$ cat config.mk
export PLATFORM = ihp-sg13g2
export DESIGN_NAME = seg7_scan
export DESIGN_NICKNAME = d
export VERILOG_FILES = /design/src/rtl/seg7_scan.sv
export SDC_FILE = /design/constraint.sdc
export NUM_CORES = 1
export LEC_CHECK = 0
export BUFFER_PORTS_ARGS = -buffer_cell sg13g2_buf_2
export CAP_MARGIN = 0
export CORE_MARGIN = 22
export CORE_UTILIZATION = 47
export CTS_CLUSTER_SIZE = 6
export DETAILED_ROUTE_END_ITERATION = 12
export PLACE_DENSITY = 0.75
export REMOVE_ABC_BUFFERS = 1
export SETUP_SLACK_MARGIN = 0.5
export SYNTH_ARGS = -nofsm -noshare
export SYNTH_HDL_FRONTEND = slang
export SYNTH_SLANG_ARGS = --single-unit
$ cat constraint.sdc
create_clock -name clk -period 1.78 [get_ports clk]
set_clock_uncertainty 0.2 [all_clocks]
set_input_delay 0.356 -clock clk [delete_from_list [all_inputs] [get_ports clk]]
set_output_delay 0.356 -clock clk [all_outputs]
set_load 0.01 [all_outputs]
$ cat src/rtl/seg7_scan.sv
// Time-multiplexed seven-segment driver: one digit selected per slot, with a dark
// guard at the start of each slot, PWM dimming and frame-synchronised data commit.
module seg7_scan #(
    parameter int NUM_DIGITS   = 8,
    parameter int SLOT_CYCLES  = 12500,
    parameter int GUARD_CYCLES = 64,
    parameter int PWM_BITS     = 4,
    parameter int ACTIVE_LOW   = 1
) (
    input  logic                      clk,
    input  logic                      resetn,
    input  logic [4*NUM_DIGITS-1:0]   data,
    input  logic [NUM_DIGITS-1:0]     dp_in,
    input  logic [NUM_DIGITS-1:0]     blank,
    input  logic                      load,
    input  logic [PWM_BITS-1:0]       brightness,
    output logic [NUM_DIGITS-1:0]     an,
    output logic [6:0]                seg,
    output logic                      dp,
    output logic                      frame_done,
    output logic                      busy
);

    localparam int SLOT_W = (SLOT_CYCLES > 1) ? $clog2(SLOT_CYCLES) : 1;
    localparam int DIG_W  = (NUM_DIGITS > 1) ? $clog2(NUM_DIGITS) : 1;
    localparam logic [SLOT_W-1:0] SLOT_LAST  = SLOT_W'(SLOT_CYCLES - 1);
    localparam logic [SLOT_W-1:0] GUARD_SLOT = SLOT_W'(GUARD_CYCLES);
    localparam logic [DIG_W-1:0]  DIG_LAST   = DIG_W'(NUM_DIGITS - 1);
    // POL is the inactive pin level; XOR with it converts active-high to pin polarity.
    localparam logic POL = (ACTIVE_LOW != 0);

    logic [SLOT_W-1:0]       slot_cnt_reg;
    logic [DIG_W-1:0]        digit_reg;
    logic [PWM_BITS-1:0]     pwm_cnt_reg;
    logic [4*NUM_DIGITS-1:0] data_stage_reg, data_shadow_reg;
    logic [NUM_DIGITS-1:0]   dp_stage_reg, dp_shadow_reg;
    logic [NUM_DIGITS-1:0]   blank_stage_reg, blank_shadow_reg;
    logic                    busy_reg, frame_done_reg;
    logic [NUM_DIGITS-1:0]   an_reg;
    logic [6:0]              seg_reg;
    logic                    dp_reg;

    logic [NUM_DIGITS-1:0]   an_next;
    logic [6:0]              seg_next;
    logic                    dp_next;
    logic [6:0]              seg_font;
    logic [3:0]              cur_nib;
    logic                    slot_wrap, frame_wrap, bright_on, lit_sel;
    logic [3:0]              nib_shadow [NUM_DIGITS];

    assign slot_wrap  = (slot_cnt_reg == SLOT_LAST);
    assign frame_wrap = slot_wrap && (digit_reg == DIG_LAST);
    assign bright_on  = (brightness == {PWM_BITS{1'b1}}) || (pwm_cnt_reg < brightness);
    assign lit_sel    = (slot_cnt_reg >= GUARD_SLOT) && !blank_shadow_reg[digit_reg] && bright_on;

    for (genvar gi = 0; gi < NUM_DIGITS; gi++) begin : g_digit
        assign nib_shadow[gi] = data_shadow_reg[4*gi +: 4];
        assign an_next[gi]    = (lit_sel && (digit_reg == DIG_W'(gi))) ? ~POL : POL;
    end

    assign cur_nib = nib_shadow[digit_reg];

    // Active-high font, bit 0 = segment A ... bit 6 = segment G.
    always_comb begin
        seg_font = 7'h00;
        case (cur_nib)
            4'h0: seg_font = 7'h3F;
            4'h1: seg_font = 7'h06;
            4'h2: seg_font = 7'h5B;
            4'h3: seg_font = 7'h4F;
            4'h4: seg_font = 7'h66;
            4'h5: seg_font = 7'h6D;
            4'h6: seg_font = 7'h7D;
            4'h7: seg_font = 7'h07;
            4'h8: seg_font = 7'h7F;
            4'h9: seg_font = 7'h6F;
            4'hA: seg_font = 7'h77;
            4'hB: seg_font = 7'h7C;
            4'hC: seg_font = 7'h39;
            4'hD: seg_font = 7'h5E;
            4'hE: seg_font = 7'h79;
            4'hF: seg_font = 7'h71;
            default: seg_font = 7'h00;
        endcase
    end

    assign seg_next = seg_font ^ {7{POL}};
    assign dp_next  = dp_shadow_reg[digit_reg] ^ POL;

    always_ff @(posedge clk or negedge resetn) begin
        if (!resetn) begin
            slot_cnt_reg     <= '0;
            digit_reg        <= '0;
            pwm_cnt_reg      <= '0;
            data_stage_reg   <= '0;
            dp_stage_reg     <= '0;
            blank_stage_reg  <= '0;
            data_shadow_reg  <= '0;
            dp_shadow_reg    <= '0;
            blank_shadow_reg <= '1;
            busy_reg         <= 1'b0;
            frame_done_reg   <= 1'b0;
            an_reg           <= {NUM_DIGITS{POL}};
            seg_reg          <= {7{POL}};
            dp_reg           <= POL;
        end else begin
            pwm_cnt_reg    <= pwm_cnt_reg + PWM_BITS'(1);
            slot_cnt_reg   <= slot_wrap ? '0 : slot_cnt_reg + SLOT_W'(1);
            if (slot_wrap) begin
                digit_reg <= (digit_reg == DIG_LAST) ? '0 : digit_reg + DIG_W'(1);
            end
            frame_done_reg <= frame_wrap;

            // A load landing on the boundary stays staged; the older staging commits.
            if (frame_wrap && busy_reg) begin
                data_shadow_reg  <= data_stage_reg;
                dp_shadow_reg    <= dp_stage_reg;
                blank_shadow_reg <= blank_stage_reg;
            end
            if (load) begin
                data_stage_reg  <= data;
                dp_stage_reg    <= dp_in;
                blank_stage_reg <= blank;
                busy_reg        <= 1'b1;
            end else if (frame_wrap) begin
                busy_reg <= 1'b0;
            end

            an_reg  <= an_next;
            seg_reg <= seg_next;
            dp_reg  <= dp_next;
        end
    end

    assign an         = an_reg;
    assign seg        = seg_reg;
    assign dp         = dp_reg;
    assign frame_done = frame_done_reg;
    assign busy       = busy_reg;

endmodule

After elaboration in Yosys (flattened, before gate mapping)
Memory sizes are Yosys's and may differ from the RTL's.
Index checks and enable logic that the tools add are counted.

word-level totals
  word-level logic and storage cells = 69
  ROM bits = 112
  register bits = 135
  output and inout port bits = 18
  input bits = 55
  memories kept = 1

operators by class
  bitwise gates (word level) = 3
  muxes and demuxes = 19
  order comparisons = 4
  add/sub/neg operators = 3
  reductions and logical operators = 16
  eq/ne operators = 9

memories
  memory            depth  bits a word  rd ports  clocked after memory_dff  write ports  RTL line  text
  (name not given)  16     7            1         0                         0            66        case (cur_nib)

operators with widths
  kind                   number
  $add 14x1->14 const B  1
  $eq 14x14->1 const B   1
  $ge 14x7->1 const B    1
  $mux 14                1
  $bmux 4 s3             1
  $eq 3x3->1 const B     4
  $logic_and 1x1->1      12
  $mux 1                 12
  $mux 4                 2
  $not 7->7              1
  $bmux 1 s3             2
  $eq 3x2->1 const B     2
  $add 4x1->4 const B    1
  $eq 4x4->1 const B     1
  $ge 4x4->1 const B     1
  $lt 3x4->1 const B     1
  $lt 4x4->1             1
  $not 3->4              1
  $add 3x1->3 const B    1
  $eq 3x1->1 const B     1
  $logic_not 3->1        1
  $mux 3                 1
  $reduce_bool 2->1      1
  $logic_not 1->1        1
  2 further kinds        2

Logic depth before layout (Yosys ltp)
Gate-level depths: netlist of run 1.

  depth in word-level cells = 7
  gate-level depth with buffers = 10
  mapped depth without buffers = 6

Worst setup path before layout of run 1
OpenSTA, ideal clock, no wires.

  path kind = register -> register
  start = register slot_cnt_reg[9]
  end = register data_shadow_reg[10]
  arrival = 1.274 ns
  clock period less this slack = 1.596 ns
  library setup time = 0.122 ns
  setup slack = 0.184 ns
  stages on the path, launching flop included = 10
  required time = 1.458 ns
  cell sequence = dfrbpq_1 > buf_4 > nor4_2 > nand4_1 > nor4_2 > and4_1 > buf_4 > buf_16 > buf_8 > mux2_1

on the way
  cells in the longest elaborated chain, start to end = 3

RTL lines
  element                 RTL line  text
  start, declared         32        logic [SLOT_W-1:0] slot_cnt_reg;
  start signal, assigned  108       slot_cnt_reg <= slot_wrap ? '0 : slot_cnt_reg + SLOT_W'(1);
  $eq 14x14->1            51        assign slot_wrap = (slot_cnt_reg == SLOT_LAST);
  $logic_and 1x1->1       52        assign frame_wrap = slot_wrap && (digit_reg == DIG_LAST);
  $logic_and 1x1->1       115       if (frame_wrap && busy_reg) begin
  end signal, assigned    116       data_shadow_reg <= data_stage_reg;
  end, declared           35        logic [4*NUM_DIGITS-1:0] data_stage_reg, data_shadow_reg;

Every way passes these cells.
A chain may end at the register's enable or synchronous reset.

Final worst setup path of run 1
Same ends and word-level chain as after synthesis.

==> results.sh, run 1 <==
export IMPL_run_status="finished with violations"
export IMPL_violations="max-fanout violations"
export IMPL_dp_hpwl_mm=12.8
export IMPL_h_tree_depth=5
export IMPL_startpoint_type="flop"
export IMPL_clk_latency_ps=370
export IMPL_drv_fanout=1
export IMPL_grt_max_degree=17
export IMPL_drt_metal2_wl_mm=11.5
export IMPL_grt_pass1_wl_mm=30.2
export IMPL_initial_utilization_pct=48.2
export IMPL_fp_row_count=39
export IMPL_cts_sinks=135
export IMPL_hold_ws_ps=69.4
export IMPL_dp_cells=553
export IMPL_die_x_um=195
export IMPL_post_drt_via_cell_ratio=5.98
export IMPL_period_share_pct=90.8
export IMPL_route_final_wire_length_mm=20.8
export IMPL_worstMarginPinSlew_ps=239
export IMPL_grt_overflow=0
export IMPL_grt_setup_unrepaired="yes"
export IMPL_diodes=0
export IMPL_crit_path_end_kind="flop"
export IMPL_synth_cell_area_um2=10700
export IMPL_die_area_um2=37900
export IMPL_p_per_area_nw_per_um2=557
export IMPL_synthFlopType="dfrbpq_1"
export IMPL_pin_count=73
export IMPL_timing_fmax_mhz=619
export IMPL_period_needed_ps=1620
export IMPL_final_area_um2=14800
export IMPL_antenna_found_initial=0
export IMPL_finalNetCount=751
export IMPL_leakagePower_uw=0.620
export IMPL_cts_buffers=49
export IMPL_gp_congestion=0.536
export IMPL_drt_iter0_markers=182
export IMPL_drc=0
export IMPL_hold_violations=0
export IMPL_drive_gt1_share_pct=31.1
export IMPL_crit_path_max_fanout=7
export IMPL_area_growth_pct=38.9
export IMPL_setup_violations=0
export IMPL_n_tap_cell=0
export IMPL_ir_drop_mv=6.53
export IMPL_drtAntennaViolNets=0
export IMPL_ys_warn_count=1
export IMPL_crit_type="flop to flop"
export IMPL_setup_ws_ps=164
export IMPL_port_buffers=72
export IMPL_maxCapViolCount=0
export IMPL_cp_required_ps=1820
export IMPL_wl_metal3_mm=8.58
export IMPL_fin_cells=701
export IMPL_vias=4190
export IMPL_cts_tree="built"
export IMPL_min_path_type="primary input to flop"
export IMPL_die_y_um=195
export IMPL_final_setup_tns_ps=0
export IMPL_clk_path_buf_depth=3
export IMPL_synth_cells=446
export IMPL_path_clk_slew_ps=30
export IMPL_routed_wl_metal4_um=614
export IMPL_dr_pass1_iters=4
export IMPL_place_area_um2=11500
export IMPL_root_buffer="buf_8"
export IMPL_synth_area_per_cell_um2=23.9
export IMPL_drv_slew=0
export IMPL_slew_headroom_pct=90.5
export IMPL_grt_usage_pct=6.85
export IMPL_arrival_ps=1650
export IMPL_yosysUniqueCellTypes=30
export IMPL_wl_per_cell_um=29.6
export IMPL_worstRegToRegCells=7
export IMPL_ys_ff_latch=135
export IMPL_synth_seq_area_share_pct=62.0
export IMPL_grt_pass1_vias=4474
export IMPL_place_ws_ps=54.9
export IMPL_core_um2=22100
export IMPL_whs_path_depth=2
what timing repair did:
| action | in CTS | in global routing |
|---|---|---|
| endpoints found under the hold margin | 48 | 0 |
| setup buffers | 27 | 17 |
| resized for setup | 56 | 54 |
| endpoints found under the setup margin | 75 | 76 |
| pin swaps | 17 | 30 |
| hold buffers | 48 | 0 |
critical path, stage by stage (launching register included):
cell and delay (ps):
dfrbpq_2 180, nor4_2 170, nand4_1 150, nor4_2 150, and4_2 260, buf_8 120
buf_8 80, mux2_1 170
report_power, final:
| part | switching (uW) | total, uW | internal [uW] |
|---|---|---|---|
| registers | 43.9 | 4220 | 4170 |
| logic | 92.2 | 255 | 163 |
| clock network | 1120 | 3790 | 2670 |
cells in the mapped netlist (4+ instances only):
cell      number  area share, %
a21oi_1       11           0.94
a221oi_1       8            1.1
and2_1        10           0.85
buf_1         11           0.75
buf_2          9           0.77
buf_8          6            1.3
dfrbpq_1     135             62
inv_1         29            1.5
mux2_1        98             17
mux4_1         6            2.1
nand2_1       11           0.75
nand2b_1       7           0.60
nand3_1        4           0.34
nor2_1        28            1.9
nor2b_1        5           0.43
nor3_1        10           0.85
nor4_1         5           0.51
o21ai_1       14            1.2
xnor2_1       13            1.8
xor2_1         6           0.82
cell families after synthesis:
kind of cell / share of synthesized area (%)
AOI/OAI and AO/OA: 3.43
buffers and inverters: 5.02
xor gates and xnor gates: 2.58
and+or+nand+nor: 8.18
DFF: 62.0
muxes: 18.8
layout make-up:
class / count / area [um2]
repair buffers: 228 / 2770
flip-flops and latches: 135 / 6640
fillers: 893 / 7330
clock inverters: 7 / 38.1
clock buffers: 49 / 1500
multi-input cells: 253 / 3710
inverters: 29 / 163
metrics by stage:
step                power (uW)  util (%)
floorplan                 4290         -
global placement          4420      52.0
detailed placement        4430      52.0
CTS                       8250      64.8
global route              8440      66.9
finish                    8260      66.9
per-layer routing:
layer	vias up	share of wire, %	GRT usage [%]
Metal5	-	0.063	0
Metal2	1921	56	17.4
Metal3	98	41	10.7
Metal4	2	3.0	0.0813
Metal1	2169	-	-
cells in the final DEF (no fill, tap or decap), types with 2 or more instances in the layout:
cell	n
a21oi_2	7
nand2_1	6
mux2_1	97
a221oi_1	8
nand2b_1	4
a21oi_1	4
buf_8	53
dfrbpq_2	12
nor2_1	19
and3_2	2
and2_2	3
xnor2_1	13
nor2b_2	3
buf_16	21
inv_1	33
nand2_2	5
nand2b_2	3
nor4_1	3
nor4_2	5
xor2_1	6
inv_2	3
or2_1	2
nor3_1	4
nand4_1	3
dfrbpq_1	123
buf_1	71
buf_2	83
mux4_1	6
dlygate4sd3_1	48
nor2b_1	2
and2_1	7
nor3_2	6
nor2_2	9
nand3_1	4
nand3b_1	2
o21ai_1	14
path summary, 6_finish.rpt:
path | slack (ps) | from | end
min in group asynchronous | 220 | resetn | data_stage_reg[24]
worst max register to register | 160 | slot_cnt_reg[9] | data_shadow_reg[10]
worst min-delay path | 70 | load | blank_stage_reg[1]
worst max-delay path | 160 | slot_cnt_reg[9] | data_shadow_reg[10]
worst min register to register | 80 | blank_stage_reg[7] | blank_shadow_reg[7]
max in group asynchronous | 800 | resetn | an[5]
Power figures use the tool's default switching activity.
==> run 2, diff against run 1 <==
- PLACE_DENSITY: 0.75 -> 0.77
- clock period: 1.78 -> 1.4 ns (I/O delays scaled with it)
==> run 2 against run 1 <==
Against the previous run: the run ends with max-fanout violations, negative setup slack unresolved; sequential power increased by 27%; clock power increased by 27%; total power increased by 27%; critical endpoint is now data_shadow_reg[7]; critical path type unchanged; non-clock buffer count increased by 45.
==> results.sh, run 2 (synthesis results as in run 1) <==
export IMPL_n_tap_cell=0
export IMPL_grt_usage_pct=7.15
export IMPL_clk_path_buf_depth=3
export IMPL_grt_pass1_vias=4638
export IMPL_arrival_ps=1750
export IMPL_p_per_area_nw_per_um2=672
export IMPL_dp_cells=596
export IMPL_initial_utilization_pct=48.2
export IMPL_pin_count=73
export IMPL_r2r_end="data_shadow_reg[7]"
export IMPL_maxCapViolCount=0
export IMPL_area_growth_pct=46.6
export IMPL_layout_commonest_cell="dfrbpq_1"
export IMPL_finalNetCount=796
export IMPL_r2r_setup_slack_ps=-300
export IMPL_cp_required_ps=1450
export IMPL_diodes=0
export IMPL_grt_pass1_wl_mm=31.7
export IMPL_die_x_um=195
export IMPL_min_path_type="primary input to flop"
export IMPL_period_share_pct=122
export IMPL_n_fill_cell=824
export IMPL_die_y_um=195
export IMPL_post_drt_via_cell_ratio=5.83
export IMPL_period_needed_ps=1700
export IMPL_timing_fmax_mhz=587
export IMPL_run_status="finished with violations"
export IMPL_core_um2=22100
export IMPL_cts_tree="built"
export IMPL_dr_pass1_iters=4
export IMPL_root_buffer="buf_8"
export IMPL_setup_ws_ps=-303
export IMPL_crit_type="flop to flop"
export IMPL_path_clk_slew_ps=20
export IMPL_ir_drop_mv=10.4
export IMPL_drc=0
export IMPL_clk_latency_ps=370
export IMPL_setup_violations=71
export IMPL_crit_path_end_kind="flop"
export IMPL_worstMarginPinSlew_ps=243
export IMPL_cts_buffers=49
export IMPL_wl_per_cell_um=29.0
export IMPL_leakagePower_uw=0.592
export IMPL_startpoint_type="flop"
export IMPL_dp_hpwl_mm=13.3
export IMPL_route_final_wire_length_mm=21.6
export IMPL_port_buffers=72
export IMPL_rr_startpoint="slot_cnt_reg[8]"
export IMPL_vias=4350
export IMPL_violations="max-fanout violations, negative setup slack"
export IMPL_worstHoldEndpoint="blank_stage_reg[6]"
export IMPL_hold_violations=0
export IMPL_fin_cells=746
export IMPL_grt_max_degree=17
export IMPL_drv_slew=0
export IMPL_h_tree_depth=5
export IMPL_drtAntennaViolNets=0
export IMPL_antenna_found_initial=0
export IMPL_slew_headroom_pct=90.3
export IMPL_whs_path_depth=2
export IMPL_hold_start="load"
export IMPL_fp_row_count=39
export IMPL_cts_sinks=135
export IMPL_final_cell_mix="dfrbpq_1, mux2_1, buf_2"
export IMPL_drv_fanout=1
export IMPL_drive_gt1_share_pct=34.3
export IMPL_worstRegToRegCells=8
export IMPL_drt_iter0_markers=224
export IMPL_gp_congestion=0.537
export IMPL_grt_overflow=0
export IMPL_utilization_pct=70.6
export IMPL_crit_path_max_fanout=6
export IMPL_grt_setup_unrepaired="yes"
export IMPL_die_area_um2=37900
[run 2: worst max-delay path by stage]
| stage | startpoint | to | depth (start not counted) |
|---|---|---|---|
| final | slot_cnt_reg[8] | data_shadow_reg[7] | 8 |
| after global routing | slot_cnt_reg[8] | data_shadow_reg[7] | 8 |
| after CTS | slot_cnt_reg[11] | data_shadow_reg[26] | 7 |
| after detailed placement | slot_cnt_reg[8] | blank_shadow_reg[7] | 8 |
| after global placement | slot_cnt_reg[8] | data_shadow_reg[11] | 7 |
| after floorplan | slot_cnt_reg[9] | data_shadow_reg[0] | 5 |
[run 2: routing by layer]
layer / up-vias / global-route usage [%] / routed length (um)
Metal5: - / 0 / 0
Metal4: 0 / 0.0581 / 481
Metal3: 79 / 11.0 / 8640
Metal2: 2014 / 18.4 / 12500
Metal1: 2257 / - / -
[run 2: what timing repair did]
item                       4_1_cts  5_1_grt
hold buffers                    49        0
pin swaps                       30       28
setup buffers                   23       22
setup endpoints to repair       98      100
gates resized for setup         64       72
hold endpoints to repair        49        0
[run 2: critical path, cell delays in order, from the launching register on]
cell	delay, ps
dfrbpq_2	180
nor4_2	160
nand4_1	200
nor4_2	140
and4_2	280
buf_8	120
buf_16	80
buf_16	70
mux2_1	150
[run 2: layout make-up]
class                   count  area (um2)  share of cell area [%]
multi-input cells         253        3740                    23.9
inverters                  29         176                    1.13
repair buffers            273        3550                    22.7
clock buffers              49        1500                    9.62
clock inverters             7        38.1                   0.244
flip-flops and latches    135        6630                    42.4
[run 2: report_power, final]
| group | switching, uW | internal [uW] |
|---|---|---|
| clock | 1410 | 3400 |
| combinational | 122 | 217 |
| sequential | 60.2 | 5300 |
[run 2: metrics by stage]
step / hold WS (ps) / setup TNS [ps] / worst slack [ps] / power, uW / instance area (um2)
after floorplan: 46.9 / -49630 / -1020 / 5460 / 10300
after global placement: 65.2 / -10900 / -242 / 5630 / 12000
after detailed placement: 71.3 / -14390 / -336 / 5640 / 12000
after CTS: -5.09 / -11210 / -237 / 10500 / 14900
after global routing: 19.3 / -19470 / -366 / 10800 / 15600
final: 15.1 / -14300 / -303 / 10500 / 15600
==> run 3, diff against run 2 <==
- CORE_ASPECT_RATIO: unset -> 1.4
==> run 3 against run 2 <==
Against the previous run: the run still ends with max-fanout violations, negative setup slack unresolved; cell area decreased by 1.6%; clock-buffer cell count unchanged; sequential power about the same; register-to-register slack improved by 110 ps; non-clock buffer count decreased by 10; critical path type unchanged; highest routed layer unchanged.
==> results.sh, run 3 (synthesis results as in run 1) <==
export IMPL_n_fill_cell=838
export IMPL_maxCapViolCount=0
export IMPL_drv_slew=0
export IMPL_period_needed_ps=1590
export IMPL_combinationalPowerShare_pct=3.3
export IMPL_crit_top_cell="nor4_2"
export IMPL_min_path_type="flop to flop"
export IMPL_crit_path_end_kind="flop"
export IMPL_final_cell_mix="dfrbpq_1, mux2_1, buf_1, buf_2, buf_8"
export IMPL_grt_setup_unrepaired="yes"
export IMPL_h_tree_depth=5
export IMPL_area_growth_pct=44.2
export IMPL_cts_buffers=49
export IMPL_gp_congestion=0.536
export IMPL_p_per_area_nw_per_um2=681
export IMPL_initial_utilization_pct=48.2
export IMPL_clockPowerShare_pct=45.6
export IMPL_violations="max-fanout violations, negative setup slack"
export IMPL_timing_fmax_mhz=629
export IMPL_finalNetCount=786
export IMPL_clk_latency_ps=370
export IMPL_pin_count=73
export IMPL_post_drt_via_cell_ratio=5.91
export IMPL_leakagePower_uw=0.599
export IMPL_grt_pass1_vias=4566
export IMPL_path_depth=7
export IMPL_crit_chain="nor4_2 -> nand4_1 -> nor4_2 -> and4_2 -> buf_8 -> buf_2 -> mux2_1"
export IMPL_drv_fanout=1
export IMPL_clk_path_buf_depth=3
export IMPL_slowest_stage="and4_2"
export IMPL_fp_row_count=46
export IMPL_p_sw_uw=1570
export IMPL_period_share_pct=114
export IMPL_crit_type="flop to flop"
export IMPL_dp_hpwl_mm=13.4
export IMPL_slowest_delay_ps=250
export IMPL_core_um2=22100
export IMPL_seqCellArea_um2=6630
export IMPL_seqPwrFrac_pct=51.1
export IMPL_p_sw_share_pct=14.9
export IMPL_wl_per_cell_um=29.5
export IMPL_crit_path_max_fanout=7
export IMPL_multi_input_area_um2=3720
export IMPL_die_area_um2=38100
export IMPL_grt_max_degree=17
export IMPL_crit_start="slot_cnt_reg[11]"
export IMPL_vias=4347
export IMPL_r2r_end="data_shadow_reg[27]"
export IMPL_route_final_wire_length_mm=21.7
export IMPL_dr_pass1_iters=4
export IMPL_drc=0
export IMPL_drive_gt1_share_pct=33.2
export IMPL_internal_power_uw=8920
export IMPL_grt_usage_pct=7.50
export IMPL_path_clk_slew_ps=20
export IMPL_grt_overflow=0
export IMPL_drt_iter0_markers=224
export IMPL_run_status="finished with violations"
export IMPL_critPathBufInv=2
export IMPL_worstRegToRegCells=7
export IMPL_worstSetupEndpoint="data_shadow_reg[27]"
export IMPL_die_x_um=171
export IMPL_root_buffer="buf_8"
export IMPL_power_uw=10500
export IMPL_antenna_found_initial=0
export IMPL_port_buffers=72
export IMPL_drtAntennaViolNets=0
export IMPL_r2r_setup_slack_ps=-190
export IMPL_critical_path_top_delay_family="simple AND/OR/NAND/NOR gates"
export IMPL_utilization_pct=69.6
export IMPL_n_tap_cell=0
export IMPL_hold_violations=0
export IMPL_setup_violations=59
export IMPL_slew_headroom_pct=90.4
export IMPL_die_y_um=222
export IMPL_rr_startpoint="slot_cnt_reg[11]"
export IMPL_ir_drop_mv=14.2
export IMPL_layout_commonest_cell="dfrbpq_1"
export IMPL_grt_pass1_wl_mm=31.6
export IMPL_setup_ws_ps=-189
export IMPL_cts_tree="built"
export IMPL_cp_required_ps=1440
export IMPL_arrival_ps=1630
export IMPL_worstMarginPinSlew_ps=241
export IMPL_diodes=0
export IMPL_cts_sinks=135
export IMPL_startpoint_type="flop"
## run 3: metrics by stage
step	instances	setup TNS [ps]	hold WS, ps	cell area (um2)	setup WS, ps
4_1_cts	726	-6530	71.3	15000	-155
3_5_place_dp	597	-12050	67.2	12000	-261
5_1_grt	736	-12940	60.9	15400	-280
3_3_place_gp	596	-10380	61.6	12000	-238
6_report	736	-7280	71.6	15400	-189
2_1_floorplan	417	-49630	46.9	10300	-1020
## run 3: worst reg2reg max path, delay by kind of cell (launching register included)
family / cells / stage delay [ps]
flops: 1 / 180
buf+inv: 2 / 240
simple gates: 4 / 680
mux: 1 / 170
## run 3: repair_timing
action	CTS	global route
pin swaps	29	22
setup buffers	25	10
endpoints found under the hold margin	48	0
setup endpoints to repair	114	99
resized for setup	85	45
hold buffers	48	0
## run 3: how the worst min path moves through the flow
stage | from | endpoint | slack, ps | depth (start not counted)
floorplan | blank_stage_reg[1] | blank_shadow_reg[1] | 50 | 1
global placement | blank_stage_reg[3] | blank_shadow_reg[3] | 60 | 1
detailed placement | blank_stage_reg[1] | blank_shadow_reg[1] | 70 | 1
CTS | load | dp_stage_reg[4] | 70 | 3
global route | load | dp_stage_reg[4] | 60 | 3
finish | blank_stage_reg[6] | blank_shadow_reg[6] | 70 | 1
## run 3: final cells by class
type	instances	area share [%]
inverters	29	1.14
multi-input cells	253	24.2
clock inverters	7	0.248
flip-flops and latches	135	43.1
clock buffers	49	9.78
repair buffers	263	21.5
## run 3: power by group through the flow
stage                     Combinational (uW)  Clock (uW)  Sequential, uW
after global placement                   239           0            5390
after global routing                     364        5020            5370
after CTS                                333        4810            5360
final                                    342        4780            5360
after floorplan                         91.4           0            5370
after detailed placement                 250           0            5390
## run 3: routing by layer
metal / share of wire [%] / wire, um / global-route usage (%) / vias to the layer above
Metal5: 0 / 0 / 0 / -
Metal4: 3.4 / 741 / 0.0728 / 0
Metal3: 37 / 8060 / 10.4 / 110
Metal2: 59 / 12900 / 20.9 / 1997
Metal1: - / - / - / 2240
